This run uses the IHP SG13G2 PDK with a modified .lib file. The gates' delay, capacitance and power values were changed, so the results differ from those of the original IHP SG13G2. The other PDK files (.lef, .gds, wire RC) are unchanged.

### config.mk
export PLATFORM = ihp-sg13g2
export DESIGN_NAME = ucode_loader
export DESIGN_NICKNAME = d
export VERILOG_FILES = /design/src/rtl/ucode_loader_pkg.sv /design/src/rtl/ucode_loader_byte_timeout.sv /design/src/rtl/ucode_loader.sv
export SDC_FILE = /design/constraint.sdc
export NUM_CORES = 1
export LEC_CHECK = 0
export ABC_AREA = 1
export BUFFER_PORTS_ARGS = -buffer_cell sg13g2_buf_1
export CORE_ASPECT_RATIO = 1.25
export CORE_UTILIZATION = 54
export CTS_BUF_LIST = sg13g2_buf_8
export DETAILED_ROUTE_END_ITERATION = 8
export LIB_FILES = /design/modified/sg13g2_stdcell_typ_1p20V_25C.lib
export PLACE_DENSITY = 0.83
export SLEW_MARGIN = 25
export SYNTH_ARGS = -nofsm -noshare
export SYNTH_HDL_FRONTEND = slang
export SYNTH_SLANG_ARGS = --single-unit
### constraint.sdc
create_clock -name i_clk -period 1.1 [get_ports i_clk]
set_clock_uncertainty 0.1 [all_clocks]
set_input_delay 0.22 -clock i_clk [delete_from_list [all_inputs] [get_ports i_clk]]
set_output_delay 0.22 -clock i_clk [all_outputs]
set_load 0.005 [all_outputs]
### src/rtl/ucode_loader_pkg.sv
// ucode_loader_pkg: shared defaults and FSM state encodings for the ucode loader
package ucode_loader_pkg;
  localparam int UL_DATA_SZ = 16;
  localparam int UL_ADDR_SZ = 10;
  localparam logic [7:0] UL_SYNC_BYTE = 8'hA5;
  localparam int UL_TIMEOUT_CYCLES = 480_000;
  localparam logic [2:0] UL_IDLE    = 3'd0;
  localparam logic [2:0] UL_ADDR_HI = 3'd1;
  localparam logic [2:0] UL_ADDR_LO = 3'd2;
  localparam logic [2:0] UL_CNT_HI  = 3'd3;
  localparam logic [2:0] UL_CNT_LO  = 3'd4;
  localparam logic [2:0] UL_DATA_HI = 3'd5;
  localparam logic [2:0] UL_DATA_LO = 3'd6;
  localparam logic [2:0] UL_CSUM    = 3'd7;
endpackage

### src/rtl/ucode_loader_byte_timeout.sv
// byte_timeout: inter-byte gap counter; i_run enables counting, i_clr restarts it, o_expire flags the limit
module byte_timeout #(
  parameter int LIMIT = 480_000
) (
  input  logic i_clk,
  input  logic i_rst_n,
  input  logic i_run,
  input  logic i_clr,
  output logic o_expire
);
  localparam int W = $clog2(LIMIT + 1);
  logic [W-1:0] cnt_q, cnt_d;
  assign o_expire = i_run && cnt_q == W'(LIMIT);
  assign cnt_d = (!i_run || i_clr) ? '0 : o_expire ? cnt_q : cnt_q + W'(1);
  always_ff @(posedge i_clk or negedge i_rst_n)
    if (!i_rst_n) cnt_q <= '0;
    else cnt_q <= cnt_d;
endmodule

### src/rtl/ucode_loader.sv
// ucode_loader: parses framed serial load records into ucode BRAM writes
//   in : i_clk, i_rst_n (async, active-low), i_rx_wr/i_rx_data (byte strobe + data)
//   out: o_uc_wr/o_uc_waddr/o_uc_wdata (registered write port), o_busy, o_done (pulse), o_error (sticky)
//   UC_LOADER_TIMEOUT_EN: abort a frame when the inter-byte gap reaches TIMEOUT_CYCLES
module ucode_loader
  import ucode_loader_pkg::*;
#(
  parameter int DATA_SZ = UL_DATA_SZ,
  parameter int ADDR_SZ = UL_ADDR_SZ,
  parameter logic [7:0] SYNC_BYTE = UL_SYNC_BYTE,
  parameter int TIMEOUT_CYCLES = UL_TIMEOUT_CYCLES
) (
  input  logic               i_clk,
  input  logic               i_rst_n,
  input  logic               i_rx_wr,
  input  logic [7:0]         i_rx_data,
  output logic               o_uc_wr,
  output logic [ADDR_SZ-1:0] o_uc_waddr,
  output logic [DATA_SZ-1:0] o_uc_wdata,
  output logic               o_busy,
  output logic               o_done,
  output logic               o_error
);
  logic [2:0] state_q, state_d;
  logic [ADDR_SZ-1:0] addr_q, addr_d, waddr_q, waddr_d;
  logic [15:0] cnt_q, cnt_d;
  logic [7:0] hi_q, hi_d, acc_q, acc_d;
  logic [DATA_SZ-1:0] wdata_q, wdata_d;
  logic wr_q, wr_d, done_q, done_d, err_q, err_d, tmo;
  logic [15:0] word;
  assign word = {hi_q, i_rx_data};
`ifdef UC_LOADER_TIMEOUT_EN
  byte_timeout #(.LIMIT(TIMEOUT_CYCLES)) u_tmo (
    .i_clk    (i_clk),
    .i_rst_n  (i_rst_n),
    .i_run    (state_q != UL_IDLE),
    .i_clr    (i_rx_wr),
    .o_expire (tmo)
  );
`else
  assign tmo = 1'b0;
`endif
  always_comb begin
    state_d = state_q;
    addr_d  = addr_q;
    cnt_d   = cnt_q;
    hi_d    = hi_q;
    acc_d   = acc_q;
    waddr_d = waddr_q;
    wdata_d = wdata_q;
    wr_d    = 1'b0;
    done_d  = 1'b0;
    err_d   = err_q;
    if (i_rx_wr) begin
      acc_d = state_q == UL_IDLE ? 8'h00 : acc_q ^ i_rx_data;
      case (state_q)
        UL_IDLE: if (i_rx_data == SYNC_BYTE) begin
          state_d = UL_ADDR_HI;
          err_d   = 1'b0;
        end
        UL_ADDR_HI: begin
          hi_d    = i_rx_data;
          state_d = UL_ADDR_LO;
        end
        UL_ADDR_LO: begin
          addr_d  = word[ADDR_SZ-1:0];
          state_d = UL_CNT_HI;
        end
        UL_CNT_HI: begin
          hi_d    = i_rx_data;
          state_d = UL_CNT_LO;
        end
        UL_CNT_LO: begin
          cnt_d   = word;
          state_d = word == 16'd0 ? UL_CSUM : UL_DATA_HI;
        end
        UL_DATA_HI: begin
          hi_d    = i_rx_data;
          state_d = UL_DATA_LO;
        end
        UL_DATA_LO: begin
          wr_d    = 1'b1;
          waddr_d = addr_q;
          wdata_d = word;
          addr_d  = addr_q + ADDR_SZ'(1);
          cnt_d   = cnt_q - 16'd1;
          state_d = cnt_q == 16'd1 ? UL_CSUM : UL_DATA_HI;
        end
        default: begin
          done_d  = (acc_q ^ i_rx_data) == 8'h00;
          err_d   = (acc_q ^ i_rx_data) != 8'h00;
          state_d = UL_IDLE;
        end
      endcase
    end else if (tmo) begin
      err_d   = 1'b1;
      state_d = UL_IDLE;
    end
  end
  always_ff @(posedge i_clk or negedge i_rst_n)
    if (!i_rst_n) begin
      state_q <= UL_IDLE;
      addr_q  <= '0;
      cnt_q   <= '0;
      hi_q    <= '0;
      acc_q   <= '0;
      waddr_q <= '0;
      wdata_q <= '0;
      wr_q    <= 1'b0;
      done_q  <= 1'b0;
      err_q   <= 1'b0;
    end else begin
      state_q <= state_d;
      addr_q  <= addr_d;
      cnt_q   <= cnt_d;
      hi_q    <= hi_d;
      acc_q   <= acc_d;
      waddr_q <= waddr_d;
      wdata_q <= wdata_d;
      wr_q    <= wr_d;
      done_q  <= done_d;
      err_q   <= err_d;
    end
  assign o_uc_wr    = wr_q;
  assign o_uc_waddr = waddr_q;
  assign o_uc_wdata = wdata_q;
  assign o_busy     = state_q != UL_IDLE;
  assign o_done     = done_q;
  assign o_error    = err_q;
endmodule
### ihp-sg13g2_excerpts/config.mk
# Some lines of ihp-sg13g2/config.mk
# The design's config.mk overrides what is set with ?=.
export DONT_USE_CELLS += \
sg13g2_lgcp_1 \
sg13g2_sighold \
sg13g2_slgcp_1 \
sg13g2_dfrbp_2
export MIN_ROUTING_LAYER    ?= Metal2
export MAX_ROUTING_LAYER    ?= Metal5
### ihp-sg13g2_excerpts/tech.lef
# Some lines of ihp-sg13g2/lef/sg13g2_tech.lef
LAYER Metal1
  TYPE ROUTING ;
  DIRECTION HORIZONTAL ;
  PITCH 0.42 ;
  WIDTH 0.16 ;
END Metal1
LAYER Metal2
  TYPE ROUTING ;
  DIRECTION VERTICAL ;
  PITCH 0.48 ;
  WIDTH 0.20 ;
END Metal2
LAYER Metal3
  TYPE ROUTING ;
  DIRECTION HORIZONTAL ;
  PITCH 0.42 ;
  WIDTH 0.20 ;
END Metal3
LAYER Metal4
  TYPE ROUTING ;
  DIRECTION VERTICAL ;
  PITCH 0.48 ;
  WIDTH 0.20 ;
END Metal4
LAYER Metal5
  TYPE ROUTING ;
  DIRECTION HORIZONTAL ;
  PITCH 0.42 ;
  WIDTH 0.20 ;
END Metal5
# Some lines of ihp-sg13g2/lef/sg13g2_stdcell.lef
SITE CoreSite
  CLASS CORE ;
  SIZE 0.48 BY 3.78 ;
END CoreSite
### ihp-sg13g2_excerpts/setRC.tcl
# Some lines of ihp-sg13g2/setRC.tcl
# Resistance in kohm and capacitance in pF, per um of wire. Final timing uses extracted values instead.
set_layer_rc -layer Metal2 -resistance 2.53519E-03 -capacitance 1.69121E-04
set_layer_rc -layer Metal3 -resistance 1.54329E-03 -capacitance 1.82832E-04
set_layer_rc -layer Metal4 -resistance 6.31424E-04 -capacitance 1.66454E-04
set_layer_rc -layer Metal5 -resistance 6.84051E-04 -capacitance 8.57431E-05
set_wire_rc -signal -resistance 2.07259E-03 -capacitance 1.73072E-04
set_wire_rc -clock -resistance 2.48603E-03 -capacitance 1.44812E-04
### ihp-sg13g2_excerpts/modified/cells.lib
/* modified .lib (not the original values) */
/* Excerpt of the modified library that the flow read. Cells: for some kinds of gate, the type with
   the most total area after synthesis (run 1). It also covers part of the worst setup path after
   layout (run 1). Delay tables are given for some arcs of that path, cut to the rows and columns
   near its slews and loads. Of an arc's conditions, only those that set its delay on the path are
   kept. Further tables are examples, with their first few index points only. Other cells,
   attributes and tables are omitted. */
/* /design/modified/sg13g2_stdcell_typ_1p20V_25C.lib (modified) */
library (sg13g2_stdcell_typ_1p20V_25C) {
  delay_model : table_lookup;
  capacitive_load_unit (1,pf);
  leakage_power_unit : "1pW";
  time_unit : "1ns";
  voltage_unit : "1V";
  nom_voltage : 1.2;
  power_lut_template (POWER_7x7ds1) {
    variable_1 : input_transition_time;
    variable_2 : total_output_net_capacitance;
  }
  lu_table_template (TIMING_DELAY_7x7ds1) {
    variable_1 : input_net_transition;
    variable_2 : total_output_net_capacitance;
  }
  power_lut_template (passive_POWER_7x1ds1) {
    variable_1 : input_transition_time;
  }
  cell (sg13g2_a21oi_1) {
    area : 9.072;
    cell_leakage_power : 171.716;
    pin (Y) {
      direction : "output";
      function : "!((A1*A2)+B1)";
      timing () {
        related_pin : "B1";
        timing_sense : negative_unate;
        timing_type : combinational;
        when : "(A1 * !A2)";
        cell_rise (TIMING_DELAY_7x7ds1) {
          index_1 ("0.0186, 0.0966");
          index_2 ("0.001, 0.0234");
          values ( \
            "0.0300912, 0.12096", \
            "0.0486025, 0.144921" \
          );
        }
      }
    }
    pin (A1) {
      direction : "input";
      capacitance : 0.0030742;
    }
    pin (A2) {
      direction : "input";
      capacitance : 0.00311048;
    }
    pin (B1) {
      direction : "input";
      capacitance : 0.00293586;
    }
  }
  cell (sg13g2_and3_1) {
    area : 12.7008;
    cell_leakage_power : 127.596;
    pin (X) {
      direction : "output";
      function : "(A*B*C)";
      timing () {
        related_pin : "A";
        timing_sense : positive_unate;
        timing_type : combinational;
        cell_rise (TIMING_DELAY_7x7ds1) {
          index_1 ("0.0186, 0.0966");
          index_2 ("0.001, 0.0234");
          values ( \
            "0.0557382, 0.102615", \
            "0.075454, 0.122647" \
          );
        }
      }
    }
    pin (A) {
      direction : "input";
      capacitance : 0.00233286;
    }
    pin (B) {
      direction : "input";
      capacitance : 0.00231326;
    }
    pin (C) {
      direction : "input";
      capacitance : 0.00232068;
    }
  }
  cell (sg13g2_buf_1) {
    area : 7.2576;
    cell_leakage_power : 116.936;
    pin (X) {
      direction : "output";
      function : "A";
    }
    pin (A) {
      direction : "input";
      capacitance : 0.00194652;
    }
  }
  cell (sg13g2_buf_16) {
    area : 45.36;
    pin (X) {
      direction : "output";
      function : "A";
      timing () {
        related_pin : "A";
        timing_sense : positive_unate;
        timing_type : combinational;
        cell_rise (TIMING_DELAY_7x7ds1) {
          index_1 ("0.0186, 0.0966");
          index_2 ("0.001, 0.3744");
          values ( \
            "0.0587681, 0.136439", \
            "0.0982905, 0.177215" \
          );
        }
      }
    }
    pin (A) {
      direction : "input";
      capacitance : 0.0146629;
    }
  }
  cell (sg13g2_dfrbpq_1) {
    area : 48.9888;
    cell_leakage_power : 418.623;
    pin (Q) {
      direction : "output";
      function : "IQ";
      timing () {
        related_pin : "CLK";
        timing_sense : non_unate;
        timing_type : rising_edge;
        cell_rise (TIMING_DELAY_7x7ds1) {
          index_1 ("0.0186, 0.0966, 0.174");
          index_2 ("0.001, 0.0234");
          values ( \
            "0.178196, 0.252574", \
            "0.221027, 0.29606", \
            "0.250289, 0.325185" \
          );
        }
      }
    }
    pin (CLK) {
      direction : "input";
      capacitance : 0.0025758;
      internal_power () {
        rise_power (passive_POWER_7x1ds1) {
          index_1 ("0.0186, 0.0966");
          values ( \
            "0.0106049, 0.0102341" \
          );
        }
      }
    }
    pin (D) {
      direction : "input";
      capacitance : 0.00132025;
    }
    pin (RESET_B) {
      direction : "input";
      capacitance : 0.00473059;
    }
    ff (IQ,IQN) {
      clear : "RESET_B'";
      clocked_on : "CLK";
      next_state : "D";
    }
  }
  cell (sg13g2_inv_1) {
    area : 5.4432;
    cell_leakage_power : 92.6147;
    pin (Y) {
      direction : "output";
      function : "!(A)";
    }
    pin (A) {
      direction : "input";
      capacitance : 0.00212191;
    }
  }
  cell (sg13g2_inv_2) {
    area : 7.2576;
    pin (Y) {
      direction : "output";
      function : "!(A)";
      timing () {
        related_pin : "A";
        timing_sense : negative_unate;
        timing_type : combinational;
        cell_fall (TIMING_DELAY_7x7ds1) {
          index_1 ("0.0186, 0.0966");
          index_2 ("0.001, 0.0468, 0.078");
          values ( \
            "0.0131501, 0.0544668, 0.0806786", \
            "0.0260058, 0.0891092, 0.11783" \
          );
        }
      }
    }
    pin (A) {
      direction : "input";
      capacitance : 0.00419941;
    }
  }
  cell (sg13g2_mux2_1) {
    area : 18.144;
    cell_leakage_power : 241.412;
    pin (X) {
      direction : "output";
      function : "(!S*A0)+(S*A1)";
      timing () {
        related_pin : "A0";
        timing_sense : positive_unate;
        timing_type : combinational;
        cell_rise (TIMING_DELAY_7x7ds1) {
          index_1 ("0.0186, 0.0966, 0.174");
          index_2 ("0.001, 0.0234");
          values ( \
            "0.068431, 0.1296", \
            "0.0991918, 0.160649", \
            "0.120124, 0.182355" \
          );
        }
      }
    }
    pin (A0) {
      direction : "input";
      capacitance : 0.00258591;
    }
    pin (A1) {
      direction : "input";
      capacitance : 0.00268269;
    }
    pin (S) {
      direction : "input";
      capacitance : 0.00469679;
    }
  }
  cell (sg13g2_nand2_1) {
    area : 7.2576;
    cell_leakage_power : 64.184;
    pin (Y) {
      direction : "output";
      function : "!(A*B)";
      timing () {
        related_pin : "A";
        timing_sense : negative_unate;
        timing_type : combinational;
        cell_rise (TIMING_DELAY_7x7ds1) {
          index_1 ("0.0186, 0.0966");
          index_2 ("0.001, 0.0234");
          values ( \
            "0.0195375, 0.0746999", \
            "0.0375868, 0.111381" \
          );
        }
      }
      internal_power () {
        related_pin : "B";
        rise_power (POWER_7x7ds1) {
          index_1 ("0.0186, 0.0966, 0.174");
          index_2 ("0.001, 0.0234, 0.039");
          values ( \
            "0.00205242, 0.00220766, 0.00218169", \
            "0.00189191, 0.00206443, 0.00206989", \
            "0.00201432, 0.00199954, 0.00203859" \
          );
        }
      }
    }
    pin (A) {
      direction : "input";
      capacitance : 0.00236646;
    }
    pin (B) {
      direction : "input";
      capacitance : 0.00244206;
    }
  }
  cell (sg13g2_nor2_1) {
    area : 7.2576;
    cell_leakage_power : 119.41;
    pin (Y) {
      direction : "output";
      function : "!(A+B)";
      internal_power () {
        related_pin : "B";
        rise_power (POWER_7x7ds1) {
          index_1 ("0.0186, 0.0966, 0.174");
          index_2 ("0.001, 0.0234, 0.039");
          values ( \
            "0.00135263, 0.00160562, 0.00160714", \
            "0.00130212, 0.00145224, 0.00147375", \
            "0.00139542, 0.00143885, 0.00145038" \
          );
        }
      }
    }
    pin (A) {
      direction : "input";
      capacitance : 0.00316231;
    }
    pin (B) {
      direction : "input";
      capacitance : 0.00303582;
    }
  }
  cell (sg13g2_nor2_2) {
    area : 10.8864;
    pin (Y) {
      direction : "output";
      function : "!(A+B)";
      timing () {
        related_pin : "A";
        timing_sense : negative_unate;
        timing_type : combinational;
        cell_rise (TIMING_DELAY_7x7ds1) {
          index_1 ("0.0186, 0.0966");
          index_2 ("0.001, 0.0234");
          values ( \
            "0.0386067, 0.104079", \
            "0.0614735, 0.13416" \
          );
        }
      }
    }
    pin (A) {
      direction : "input";
      capacitance : 0.00603545;
    }
    pin (B) {
      direction : "input";
      capacitance : 0.00582849;
    }
  }
  cell (sg13g2_o21ai_1) {
    area : 9.072;
    cell_leakage_power : 211.489;
    pin (Y) {
      direction : "output";
      function : "!((A1+A2)*B1)";
      timing () {
        related_pin : "A1";
        timing_sense : negative_unate;
        timing_type : combinational;
        cell_rise (TIMING_DELAY_7x7ds1) {
          index_1 ("0.0186, 0.0966");
          index_2 ("0.001, 0.0234");
          values ( \
            "0.0594889, 0.199028", \
            "0.08486, 0.227868" \
          );
        }
      }
    }
    pin (A1) {
      direction : "input";
      capacitance : 0.00256238;
    }
    pin (A2) {
      direction : "input";
      capacitance : 0.00253886;
    }
    pin (B1) {
      direction : "input";
      capacitance : 0.00243932;
    }
  }
  cell (sg13g2_or3_1) {
    area : 12.7008;
    cell_leakage_power : 128.019;
    pin (X) {
      direction : "output";
      function : "(A+B+C)";
      timing () {
        related_pin : "A";
        timing_sense : positive_unate;
        timing_type : combinational;
        cell_rise (TIMING_DELAY_7x7ds1) {
          index_1 ("0.0186, 0.0966");
          index_2 ("0.001, 0.0234");
          values ( \
            "0.045835, 0.0938599", \
            "0.0748638, 0.123169" \
          );
        }
      }
    }
    pin (A) {
      direction : "input";
      capacitance : 0.0022051;
    }
    pin (B) {
      direction : "input";
      capacitance : 0.00214849;
    }
    pin (C) {
      direction : "input";
      capacitance : 0.00204262;
    }
  }
  cell (sg13g2_xor2_1) {
    area : 14.5152;
    cell_leakage_power : 192.21;
    pin (X) {
      direction : "output";
      function : "(A^B)";
      timing () {
        related_pin : "A";
        timing_sense : non_unate;
        timing_type : combinational;
        cell_rise (TIMING_DELAY_7x7ds1) {
          index_1 ("0.0186, 0.0966, 0.174");
          index_2 ("0.001, 0.0234, 0.039");
          values ( \
            "0.0516791, 0.167787, 0.247309", \
            "0.0768588, 0.196915, 0.276696", \
            "0.092268, 0.221434, 0.301883" \
          );
        }
      }
    }
    pin (A) {
      direction : "input";
      capacitance : 0.00608999;
    }
    pin (B) {
      direction : "input";
      capacitance : 0.00544375;
    }
  }
}
Results with the modified .lib:
### Cells and area after synthesis (run 1), for the excerpt's cell types

Cells by type
* dfrbpq_1: count 74, area of all instances 3625.2 um2
* nor2_1: count 59, area of all instances 428.2 um2
* nand2_1: count 58, area of all instances 420.9 um2
* a21oi_1: count 46, area of all instances 417.3 um2
* o21ai_1: count 42, area of all instances 381.0 um2
* inv_1: count 60, area of all instances 326.6 um2
* xor2_1: count 8, area of all instances 116.1 um2
* buf_1: count 10, area of all instances 72.6 um2
* mux2_1: count 4, area of all instances 72.6 um2
* nor2_2: count 4, area of all instances 43.5 um2
* and3_1: count 1, area of all instances 12.7 um2
* or3_1: count 1, area of all instances 12.7 um2
* inv_2: count 1, area of all instances 7.3 um2
* other types (12): count 58, area of all instances 602.0 um2
* total: count 426, area of all instances 6538.7 um2

### Cell delays on the worst setup path of the routed design (run 1)

With extracted wires. A load is pins plus wire; the timer also models wire resistance, so a delay can differ from the table's value at that load.

* path kind: register to register
* clock arrival at the launching flip-flop: 0.2264 ns

Arc by arc
* dfrbpq_1: arc CLK to Q, transitions rise to rise, wire delay to the input 0.0000 ns, input transition 0.0290 ns, load 0.0095 pF, cell delay 0.2120 ns, arrival at the output 0.4384 ns
* inv_2: arc A to Y, transitions rise to fall, wire delay to the input 0.0001 ns, input transition 0.0548 ns, load 0.0181 pF, cell delay 0.0382 ns, arrival at the output 0.4767 ns
* nor2_2: arc A to Y, transitions fall to rise, wire delay to the input 0.0002 ns, input transition 0.0297 ns, load 0.0142 pF, cell delay 0.0810 ns, arrival at the output 0.5579 ns
* inv_2: arc A to Y, transitions rise to fall, wire delay to the input 0.0003 ns, input transition 0.0726 ns, load 0.0166 pF, cell delay 0.0411 ns, arrival at the output 0.5994 ns
* nor2_2: arc B to Y, transitions fall to rise, wire delay to the input 0.0003 ns, input transition 0.0303 ns, load 0.0144 pF, cell delay 0.0747 ns, arrival at the output 0.6744 ns
* inv_2: arc A to Y, transitions rise to fall, wire delay to the input 0.0001 ns, input transition 0.0755 ns, load 0.0092 pF, cell delay 0.0327 ns, arrival at the output 0.7071 ns
* nor2_2: arc B to Y, transitions fall to rise, wire delay to the input 0.0001 ns, input transition 0.0219 ns, load 0.0229 pF, cell delay 0.0970 ns, arrival at the output 0.8042 ns
* buf_8: arc A to X, transitions rise to rise, wire delay to the input 0.0004 ns, input transition 0.1086 ns, load 0.0663 pF, cell delay 0.1290 ns, arrival at the output 0.9337 ns
* buf_16: arc A to X, transitions rise to rise, wire delay to the input 0.0022 ns, input transition 0.0502 ns, load 0.0676 pF, cell delay 0.0874 ns, arrival at the output 1.0233 ns
* buf_16: arc A to X, transitions rise to rise, wire delay to the input 0.0037 ns, input transition 0.0329 ns, load 0.0158 pF, cell delay 0.0691 ns, arrival at the output 1.0961 ns
* nor2_2: arc B to Y, transitions rise to fall, wire delay to the input 0.0001 ns, input transition 0.0196 ns, load 0.0080 pF, cell delay 0.0281 ns, arrival at the output 1.1243 ns
* a21oi_1: arc B1 to Y, transitions fall to rise, wire delay to the input 0.0001 ns, input transition 0.0298 ns, load 0.0077 pF, cell delay 0.0603 ns, arrival at the output 1.1847 ns

* arrival time: 1.1848 ns
* required time: 1.0865 ns
* setup slack: -0.0983 ns

Results with the modified .lib:
==> impl_results.md, run 1 <==
- Number of inserted diodes: 0
- Critical path capture point: o_uc_waddr[5]$_DFFE_PN0P_
- Most used cell, CP: sg13g2_nor2_2
- Largest net degree at the start of global routing: 17
- Max Cap Violations: 0
- GRT overflow: 0
- Number of clock buffers inserted by TritonCTS: 17
- Max-slew violation count: 0
- Synth area leaders: sg13g2_dfrbpq_1 55%, sg13g2_nor2_1 6.5%, sg13g2_nand2_1 6.4%
- Category of cells accounting for the largest share of critical-path delay: buffers and inverters
- Slew at the pin closest to its max-slew limit: 220 ps
- Antenna violations before repair: 0
- Critical R2R Launch: state_q[1]$_DFFE_PN0P_
- Kind of start point of the critical path: flip-flop
- CP required: 1090 ps
- Final worst path period share: 109%
- Ys Warns: 1
- Clock transition time at the flip-flop clock pins of the worst setup and hold paths: 30 ps
- # port buffers: 40
- Setup slack of the worst register-to-register path: -100 ps
- Headroom to the max-slew limit: 91.2%
- Cell taking the most area after synthesis: sg13g2_dfrbpq_1
- CP Capture Type: flip-flop
- Maximum cell stage delay along the critical path: 210 ps
- Standard-cell rows: 32
- Fraction of final layout cells with drive strength greater than 1: 21.7%
- Final Wtd Congestion: 0.514
- Total of endpoints with negative setup slack in the final report: 47
- P&R area growth vs syn: 33.1%
- Total via count in the routed design: 3951
- DR vias/cell: 6.81
- Share of Yosys cell area claimed by the top area cell type: 55.4%
- CTS tree: built
- Slowest cell on the critical path: sg13g2_dfrbpq_1
- Taps Inserted: 0
- Crit path launch: state_q[1]$_DFFE_PN0P_
- Timing-limited maximum frequency: 0.835 GHz
- Arrival time of the worst setup path: 1180 ps
- Setup Crit Path Kind: reg -> reg
- Leakage power figure: 282 nW
- Routed length on Metal3: 6.23 mm
- Most used DFF post-synth: sg13g2_dfrbpq_1
- Distinct cell type count of the synthesized netlist: 25
- DIE HEIGHT: 158 um
- Final cell area excluding filler cells: 8700 sq um
- Drt drc: 0
- Die outline width: 133 um
- Share of synthesized cell area in and, or, nand and nor gates: 20.0%
- Post-synthesis share of cell area spent on xor and xnor gates: 2.22%
- Hold WC Path Type: in -> reg
- Cell at the root of the clock tree: sg13g2_buf_8
- Worst VDD drop: 0.0306 V
- Global routing usage summed across all routing layers: 9.77%
- Synthesized cell area: 6540 sq um
- Detailed-routed wire length on Metal4: 2.37 mm
- Insertion delay to the later sink of the worst-skew pair: 230 ps
- Longest Clk Path Bufs: 2
- Worst Slack Setup Final: -98.3 ps
- Final-report hold violation count: 0
- Portion of the post-synthesis area used by sequential elements: 55.4%
- Count of nets after finishing: 587
- Dominant combinational cell family by area after synthesis: simple AND/OR/NAND/NOR gates
- Aggregate routed wire length: 17.3 mm
- Pins over their fanout limit: 1
- Result of the run: finished with violations
- Number of hold-repair buffers added at the cts stage: 0
- Number of H-tree branching levels: 4
- Count leader, synth: sg13g2_dfrbpq_1
- Total nets after synthesis: 437
- Die area: 21100 sq um
- Wire length of the first global-routing pass: 22.5 mm
- Reg2reg path depth: 11
- HPWL after DPL: 10.2 mm
- Fillers: 444
- Initial cell density of the core: 55.2%
- Sinks on the clock net: 74
- Non-filler instance count after layout: 580
- Minimum period implied by the final worst setup slack: 1200 ps
- Total core area: 11800 sq um
- Cell-by-cell trace of the critical path: inv_2 > nor2_2 > inv_2 > nor2_2 > inv_2 > nor2_2 > buf_8 > buf_16 > buf_16 > nor2_2 > a21oi_1
- Avg Synthesized Cell Area: 15.3 sq um
- Crit path max fanout: 7
- Detailed Route Iter0 Violations: 498
- Post-DP Area: 7330 sq um
- Critical R2R Capture: o_uc_waddr[5]$_DFFE_PN0P_
- Cell types with the highest counts after synthesis: 74 x sg13g2_dfrbpq_1, 60 x sg13g2_inv_1, 59 x sg13g2_nor2_1
- Setup repair after global routing missed its margin: yes
- Top-level I/O count: 41
- Critical path buffer and inverter count: 6
- Number of global-route vias before repair: 3417
- Power per unit of standard cell area: 1190 nW/um^2
- Failing checks: fanout limit, setup timing
- Number of instances in the synthesized netlist: 426
- Routed wire length per instance: 29.8 um
- Highest metal layer with signal wires: Metal5
- Metal2 wire length: 8.59 mm
- Post-route antenna net violation count: 0
- Flip-flop and latch count after synthesis: 74
- First-pass iteration count of the detailed router: 5
- Multiplexer share of the synthesized area: 1.11%
- Compound-Gate Fraction of Synth Area: 14.0%
- # placed instances: 534
- Total stage count of the critical path: 11
-- how the worst min path moves through the flow --
stage                                      from                     to  slack [ps]  cells after the start
after floorplan           cnt_q[10]$_DFFE_PN0P_  cnt_q[10]$_DFFE_PN0P_         180                      2
after global placement      o_error$_DFFE_PN0P_    o_error$_DFFE_PN0P_         190                      2
after detailed placement    o_error$_DFFE_PN0P_    o_error$_DFFE_PN0P_         190                      2
after CTS                          i_rx_data[6]   acc_q[6]$_DFFE_PN0P_         130                      4
after global routing               i_rx_data[6]   acc_q[6]$_DFFE_PN0P_         140                      4
final                              i_rx_data[6]   acc_q[6]$_DFFE_PN0P_         140                      4
-- flip-flops by register name, summed over array words and instances (netlist names) --
signal,flops
cnt_q,16
o_uc_wdata,16
addr_q,10
o_uc_waddr,10
acc_q,8
hi_q,8
state_q,3
o_done,1
o_error,1
o_uc_wr,1
-- cells by family (layout without fill, tap and decap cells) --
logic type / after synthesis / after routing
compound gates: 99 / 99
xor+xnor: 10 / 10
buf+inv: 76 / 230
flops: 74 / 74
mux: 4 / 4
simple gates: 163 / 163
-- final cells by class --
type	count	area [sq um]	area share, %
sequential	74	3630	41.7
clock buffer	17	401	4.61
inverter	61	354	4.07
multi-input combinational	276	2630	30.2
timing repair buffer	146	1650	19.0
clock inverter	6	32.7	0.375
-- report_power, final --
group          switching (mW)  internal [mW]
clock                   0.709          0.709
sequential              0.522           5.13
combinational            2.06           1.28
-- timing repair --
action,CTS,global route
pin swaps,7,19
resized for setup,37,86
setup buffers,12,17
endpoints found under the setup margin,30,57
-- tightest hold or removal path: cells and delay by family --
family | cells | cell delay [ps]
buffers and inverters | 1 | 80
and+or+nand+nor | 1 | 30
xor gates and xnor gates | 1 | 70
AOI/OAI and AO/OA | 1 | 30
-- metal layers --
metal	vias up	GRT usage, %
Metal1	1768	-
Metal2	1829	27.4
Metal3	334	12.8
Metal4	20	0.982
Metal5	-	0
-- stage by stage --
step | power, mW | hold WS [ps] | setup slack, ps | utilization [%] | TNS [ps]
2_1_floorplan | 6.97 | 180 | 5.33 | - | 0
3_3_place_gp | 7.85 | 191 | -4.90 | 61.9 | -4.90
3_5_place_dp | 8.01 | 194 | -59.9 | 61.9 | -408
4_1_cts | 9.59 | 128 | -23.7 | 67.9 | -29.8
5_1_grt | 10.9 | 137 | -165 | 73.5 | -4400
6_report | 10.4 | 145 | -98.3 | 73.5 | -1620
-- cell usage in the layout, fill, tap and decap left out, types with 8 or more instances in the layout --
cell and instances:
sg13g2_inv_2 12, sg13g2_nor2_2 19, sg13g2_buf_16 9, sg13g2_buf_2 27
sg13g2_nand3_1 16, sg13g2_buf_8 29, sg13g2_xor2_1 8, sg13g2_nor2_1 44
sg13g2_nand2_1 52, sg13g2_buf_1 97, sg13g2_inv_1 55, sg13g2_a21oi_2 17
sg13g2_o21ai_1 42, sg13g2_a21oi_1 29, sg13g2_a22oi_1 11, sg13g2_dfrbpq_1 71
Note: power is estimated with default switching activity, not from simulation.
==> run 2, diff against run 1 <==
==> constraint.sdc (replaced) <==
create_clock -name i_clk -period 1.1 [get_ports i_clk]
set_clock_uncertainty 0.1 [all_clocks]
set_input_delay 0.11 -clock i_clk [delete_from_list [all_inputs] [get_ports i_clk]]
set_output_delay 0.11 -clock i_clk [all_outputs]
set_load 0.005 [all_outputs]
Results with the modified .lib:
==> impl_results.md, run 2 (synthesized netlist as in run 1, its figures left out) <==
- Result of the run: finished with violations
- Failing checks: fanout limit, setup timing
- Post-DP Area: 7320 sq um
- HP Start: i_rx_data[3]
- # port buffers: 40
- CTS tree: built
- Kind of start point of the critical path: flip-flop
- Drt drc: 0
- Routed length on Metal3: 5.70 mm
- Max-slew violation count: 0
- Power per unit of standard cell area: 1190 nW/um^2
- Timing-limited maximum frequency: 0.845 GHz
- Number of clock buffers inserted by TritonCTS: 17
- DIE HEIGHT: 158 um
- Cell-by-cell trace of the critical path: inv_2 > and3_1 > nand4_1 > nor2b_2 > buf_1 > nand3_1 > a21oi_1 > o21ai_1
- Final worst path period share: 108%
- Final cell area excluding filler cells: 8460 sq um
- Crit path max fanout: 4
- # placed instances: 533
- HPWL after DPL: 10.1 mm
- Die area: 21100 sq um
- Minimum period implied by the final worst setup slack: 1180 ps
- Reg2reg path depth: 8
- Worst Slack Setup Final: -83.9 ps
- Total core area: 11800 sq um
- Fillers: 467
- Insertion delay to the later sink of the worst-skew pair: 220 ps
- Slowest cell on the critical path: sg13g2_dfrbpq_2
- Non-filler instance count after layout: 571
- Setup repair after global routing missed its margin: yes
- Worst VDD drop: 0.0117 V
- Number of inserted diodes: 0
- Number of global-route vias before repair: 3437
- Routed wire length per instance: 26.9 um
- Setup Crit Path Kind: reg -> reg
- GRT overflow: 0
- Sinks on the clock net: 74
- First-pass iteration count of the detailed router: 5
- CP required: 1090 ps
- Aggregate routed wire length: 15.4 mm
- Total of endpoints with negative setup slack in the final report: 31
- Cell at the root of the clock tree: sg13g2_buf_8
- Setup slack of the worst register-to-register path: -80 ps
- Critical R2R Launch: cnt_q[1]$_DFFE_PN0P_
- Detailed Route Iter0 Violations: 439
- Critical R2R Capture: cnt_q[11]$_DFFE_PN0P_
- Leakage power figure: 287 nW
- Metal2 wire length: 8.00 mm
- Detailed-routed wire length on Metal4: 1.63 mm
- Slew at the pin closest to its max-slew limit: 198 ps
- Post-Route Setup TNS: -924 ps
- Total via count in the routed design: 3704
- Initial cell density of the core: 55.2%
- P&R area growth vs syn: 29.4%
- Post-route antenna net violation count: 0
- Headroom to the max-slew limit: 92.1%
- Taps Inserted: 0
- Final Wtd Congestion: 0.496
- Final-report hold violation count: 0
- Max Cap Violations: 0
- Hold WC Path Type: in -> reg
- Arrival time of the worst setup path: 1170 ps
- DR vias/cell: 6.49
- Fraction of final layout cells with drive strength greater than 1: 18.9%
- Die outline width: 133 um
- Pins over their fanout limit: 1
- Highest metal layer with signal wires: Metal5
- Number of H-tree branching levels: 4
- Worst min-delay path endpoint: o_uc_wdata[3]$_DFFE_PN0P_
- Most frequent cells in the layout: 108 x sg13g2_buf_1, 70 x sg13g2_dfrbpq_1, 59 x sg13g2_inv_1
- Clock transition time at the flip-flop clock pins of the worst setup and hold paths: 30 ps
- CP Capture Type: flip-flop
- Largest net degree at the start of global routing: 17
- Top-level I/O count: 41
- Standard-cell rows: 32
- Longest Clk Path Bufs: 2
- Most common cell after layout, fill and taps aside: sg13g2_buf_1
- Maximum cell stage delay along the critical path: 210 ps
- Global routing usage summed across all routing layers: 9.43%
- Worst Hold Depth: 3
- Antenna violations before repair: 0
- Count of nets after finishing: 578
- Wire length of the first global-routing pass: 21.9 mm
## run 2: critical path, delay by kind of cell (launching register included)
family,cells,cell delay (ps)
compound gates,2,140
buf+inv,2,130
simple gates,4,480
flops,1,210
## run 2: repair_timing
item                                    4_1_cts  5_1_grt
setup buffers                                 4       11
endpoints found under the hold margin         0        0
gates resized for setup                      23       73
endpoints found under the setup margin       36       60
hold buffers                                  0        0
pin swaps                                     6       15
## run 2: per-stage QoR
step	setup WS (ps)	hold WS (ps)	utilization (%)	total power, mW
global placement	-1.65	190	61.8	7.85
detailed placement	-91.2	191	61.8	8.01
global route	-150	2.98	71.4	10.7
floorplan	5.33	101	-	6.97
finish	-83.9	13.0	71.4	10.1
CTS	-27.4	1.46	66.9	9.51
## run 2: area by class of cell
| type | count | area [sq um] | share of cell area, % |
|---|---|---|---|
| Clock buffer | 17 | 401 | 4.74 |
| Timing Repair Buffer | 137 | 1410 | 16.7 |
| Clock inverter | 6 | 32.7 | 0.386 |
| Multi-Input combinational cell | 276 | 2640 | 31.2 |
| Sequential cell | 74 | 3630 | 42.9 |
| Inverter | 61 | 347 | 4.10 |
## run 2: metal layers
layer,vias up,global-route usage (%)
Metal5,-,0
Metal4,8,0.685
Metal3,247,13.2
Metal2,1693,25.6
Metal1,1756,-
## run 2: how the worst max path moves through the flow
| stage | cells after the start | to | slack (ps) | from |
|---|---|---|---|---|
| 3_3_place_gp | 9 | addr_q[3]$_DFFE_PN0P_ | -2 | state_q[2]$_DFFE_PN0P_ |
| 3_5_place_dp | 9 | addr_q[4]$_DFFE_PN0P_ | -90 | state_q[2]$_DFFE_PN0P_ |
| 4_1_cts | 9 | cnt_q[13]$_DFFE_PN0P_ | -30 | cnt_q[2]$_DFFE_PN0P_ |
| 6_report | 8 | cnt_q[11]$_DFFE_PN0P_ | -80 | cnt_q[1]$_DFFE_PN0P_ |
| 2_1_floorplan | 8 | o_uc_wdata[8]$_DFFE_PN0P_ | 5 | state_q[2]$_DFFE_PN0P_ |
| 5_1_grt | 8 | cnt_q[11]$_DFFE_PN0P_ | -150 | cnt_q[0]$_DFFE_PN0P_ |
## run 2: power by group
| group | total (mW) | internal (mW) | switching (mW) |
|---|---|---|---|
| Sequential | 5.67 | 5.13 | 0.540 |
| Combinational | 3.02 | 1.19 | 1.84 |
| Clock | 1.40 | 0.709 | 0.686 |
==> run 3, diff against run 2 <==
ABC_AREA = not set   (was 1)
PLACE_DENSITY = 0.82   (was 0.83)
Results with the modified .lib:
==> impl_results.md, run 3 <==
- Detailed-routed wire length on Metal4: 705 um
- Synthesized cell area: 6870 sq um
- Fraction of final layout cells with drive strength greater than 1: 14.6%
- Cell types with the highest counts after synthesis: 74 x sg13g2_dfrbpq_1, 60 x sg13g2_o21ai_1, 35 x sg13g2_mux2_1
- Crit path max fanout: 8
- Drt drc: 0
- Post-route antenna net violation count: 0
- Result of the run: finished with violations
- Total core area: 12100 sq um
- Routed length on Metal3: 5.51 mm
- Hold WC Path Type: in -> reg
- Number of inserted diodes: 0
- Die area: 21900 sq um
- Insertion delay to the later sink of the worst-skew pair: 230 ps
- Routed wire length per instance: 27.8 um
- DIE HEIGHT: 161 um
- Distinct cell type count of the synthesized netlist: 30
- Failing checks: fanout limit, setup timing
- Synth area leaders: sg13g2_dfrbpq_1 53%, sg13g2_mux2_1 9.2%, sg13g2_o21ai_1 7.9%
- Number of hold-repair buffers added at the cts stage: 0
- Most common cell after layout, fill and taps aside: sg13g2_buf_1
- Wire length of the first global-routing pass: 22.7 mm
- Post-DP Area: 7510 sq um
- First-pass iteration count of the detailed router: 4
- Largest net degree at the start of global routing: 17
- Maximum cell stage delay along the critical path: 240 ps
- Register cell area after layout: 3630 sq um
- Number of instances in the synthesized netlist: 376
- Worst VDD drop: 0.0155 V
- Cell taking the most area after synthesis: sg13g2_dfrbpq_1
- Count of nets after finishing: 518
- Max Cap Violations: 0
- Top-level I/O count: 41
- Most frequent cells in the layout: 104 x sg13g2_buf_1, 73 x sg13g2_dfrbpq_1, 60 x sg13g2_o21ai_1
- Slowest cell on the critical path: sg13g2_nor2_2
- Total via count in the routed design: 3398
- Portion of the post-synthesis area used by sequential elements: 52.8%
- Timing-limited maximum frequency: 0.879 GHz
- Avg Synthesized Cell Area: 18.3 sq um
- Kind of start point of the critical path: flip-flop
- Combined area of the multi-input logic cells: 2920 sq um
- Total nets after synthesis: 387
- DR vias/cell: 6.53
- Max-slew violation count: 0
- Number of global-route vias before repair: 3325
- Global routing usage summed across all routing layers: 9.27%
- Non-filler instance count after layout: 520
- CP required: 1090 ps
- Final cell area excluding filler cells: 8340 sq um
- # placed instances: 478
- Metal2 wire length: 8.22 mm
- Headroom to the max-slew limit: 89.4%
- Initial cell density of the core: 56.6%
- Flip-flop and latch count after synthesis: 74
- Worst Slack Setup Final: -37.6 ps
- Total Power: 10.2 mW
- Final worst path period share: 103%
- Detailed Route Iter0 Violations: 327
- Setup repair after global routing missed its margin: yes
- Setup Crit Path Kind: reg -> reg
- Cell at the root of the clock tree: sg13g2_buf_8
- CTS tree: built
- Share of Yosys cell area claimed by the top area cell type: 52.8%
- Pins over their fanout limit: 1
- HPWL after DPL: 10.6 mm
- Longest Clk Path Bufs: 2
- Worst slack on hold paths: 64.8 ps
- GRT overflow: 0
- Number of H-tree branching levels: 4
- Antenna violations before repair: 0
- Taps Inserted: 0
- Clock transition time at the flip-flop clock pins of the worst setup and hold paths: 30 ps
- Final-report hold violation count: 0
- Sinks on the clock net: 74
- Die outline width: 136 um
- Leakage power figure: 291 nW
- # port buffers: 40
- Minimum period implied by the final worst setup slack: 1140 ps
- Fillers: 556
- P&R area growth vs syn: 21.5%
- Standard-cell rows: 32
- Total of endpoints with negative setup slack in the final report: 37
- Critical path buffer and inverter count: 1
- Arrival time of the worst setup path: 1130 ps
- Final Wtd Congestion: 0.520
- Category of cells accounting for the largest share of critical-path delay: simple AND/OR/NAND/NOR gates
- Slew at the pin closest to its max-slew limit: 265 ps
- Count leader, synth: sg13g2_dfrbpq_1
- Most used DFF post-synth: sg13g2_dfrbpq_1
- Aggregate routed wire length: 14.4 mm
- CP Capture Type: flip-flop
- Ys Warns: 1
- Number of clock buffers inserted by TritonCTS: 17
- Power per unit of standard cell area: 1230 nW/um^2
- Cell-by-cell trace of the critical path: nand3b_1 > nor2_2 > buf_8 > mux2_1
- Worst slack, placed: -25.9 ps
[run 3: cells by family after synthesis]
kind of cell	Yosys count	synth area share (%)
buffers and inverters	39	6.00
AOI/OAI and AO/OA	99	13.8
muxes	35	9.25
DFF	74	52.8
and+or+nand+nor	121	16.5
xor gates and xnor gates	8	1.69
[run 3: final timing paths]
kind,cells after the start,startpoint,slack (ps),to
min in group asynchronous,2,i_rst_n,280,hi_q[5]$_DFFE_PN0P_
setup / recovery,4,state_q[0]$_DFFE_PN0P_,-40,o_uc_wdata[4]$_DFFE_PN0P_
setup reg to reg,4,state_q[0]$_DFFE_PN0P_,-40,o_uc_wdata[4]$_DFFE_PN0P_
max in group asynchronous,3,i_rst_n,330,state_q[2]$_DFFE_PN0P_
hold / removal,3,i_rx_data[2],60,acc_q[2]$_DFFE_PN0P_
hold reg to reg,2,acc_q[4]$_DFFE_PN0P_,220,acc_q[4]$_DFFE_PN0P_
[run 3: metrics by stage]
stage               TNS [ps]  utilization [%]
global placement       -3.10             61.9
detailed placement      -143             61.9
CTS                     -101             67.2
floorplan              -7.63                -
finish                  -681             68.8
global route           -2980             68.8
[run 3: layout make-up]
type                            count  area share (%)
Clock buffer                       17            4.81
Clock inverter                     15           0.978
Inverter                           10           0.674
Multi-Input combinational cell    263            34.9
Sequential cell                    74            43.5
Timing Repair Buffer              141            15.1
[run 3: power by group]
part           internal (mW)  switching, mW  total (mW)
logic                   1.39           1.70        3.08
registers               5.17          0.545        5.71
clock network          0.730          0.715        1.45
total                   7.29           2.96        10.2
[run 3: repair_timing]
action / 4_1_cts / 5_1_grt
pin swaps: 7 / 16
setup buffers: 7 / 5
hold endpoints to repair: 0 / 0
endpoints found under the setup margin: 22 / 63
gates cloned: 0 / 0
resized for setup: 22 / 28
[run 3: layer usage]
layer   global-route usage (%)  up-vias  share of wire, %
Metal1                       -     1677                 -
Metal3                    12.4      151                38
Metal5                       0        -                 0
Metal2                    25.8     1570                57
Metal4                   0.186        0               4.9
[run 3: worst reg2reg max path, stage by stage, from the launching register on]
cell and delay [ps]:
sg13g2_dfrbpq_1 210, sg13g2_nand3b_1 130, sg13g2_nor2_2 240, sg13g2_buf_8 170, sg13g2_mux2_1 150
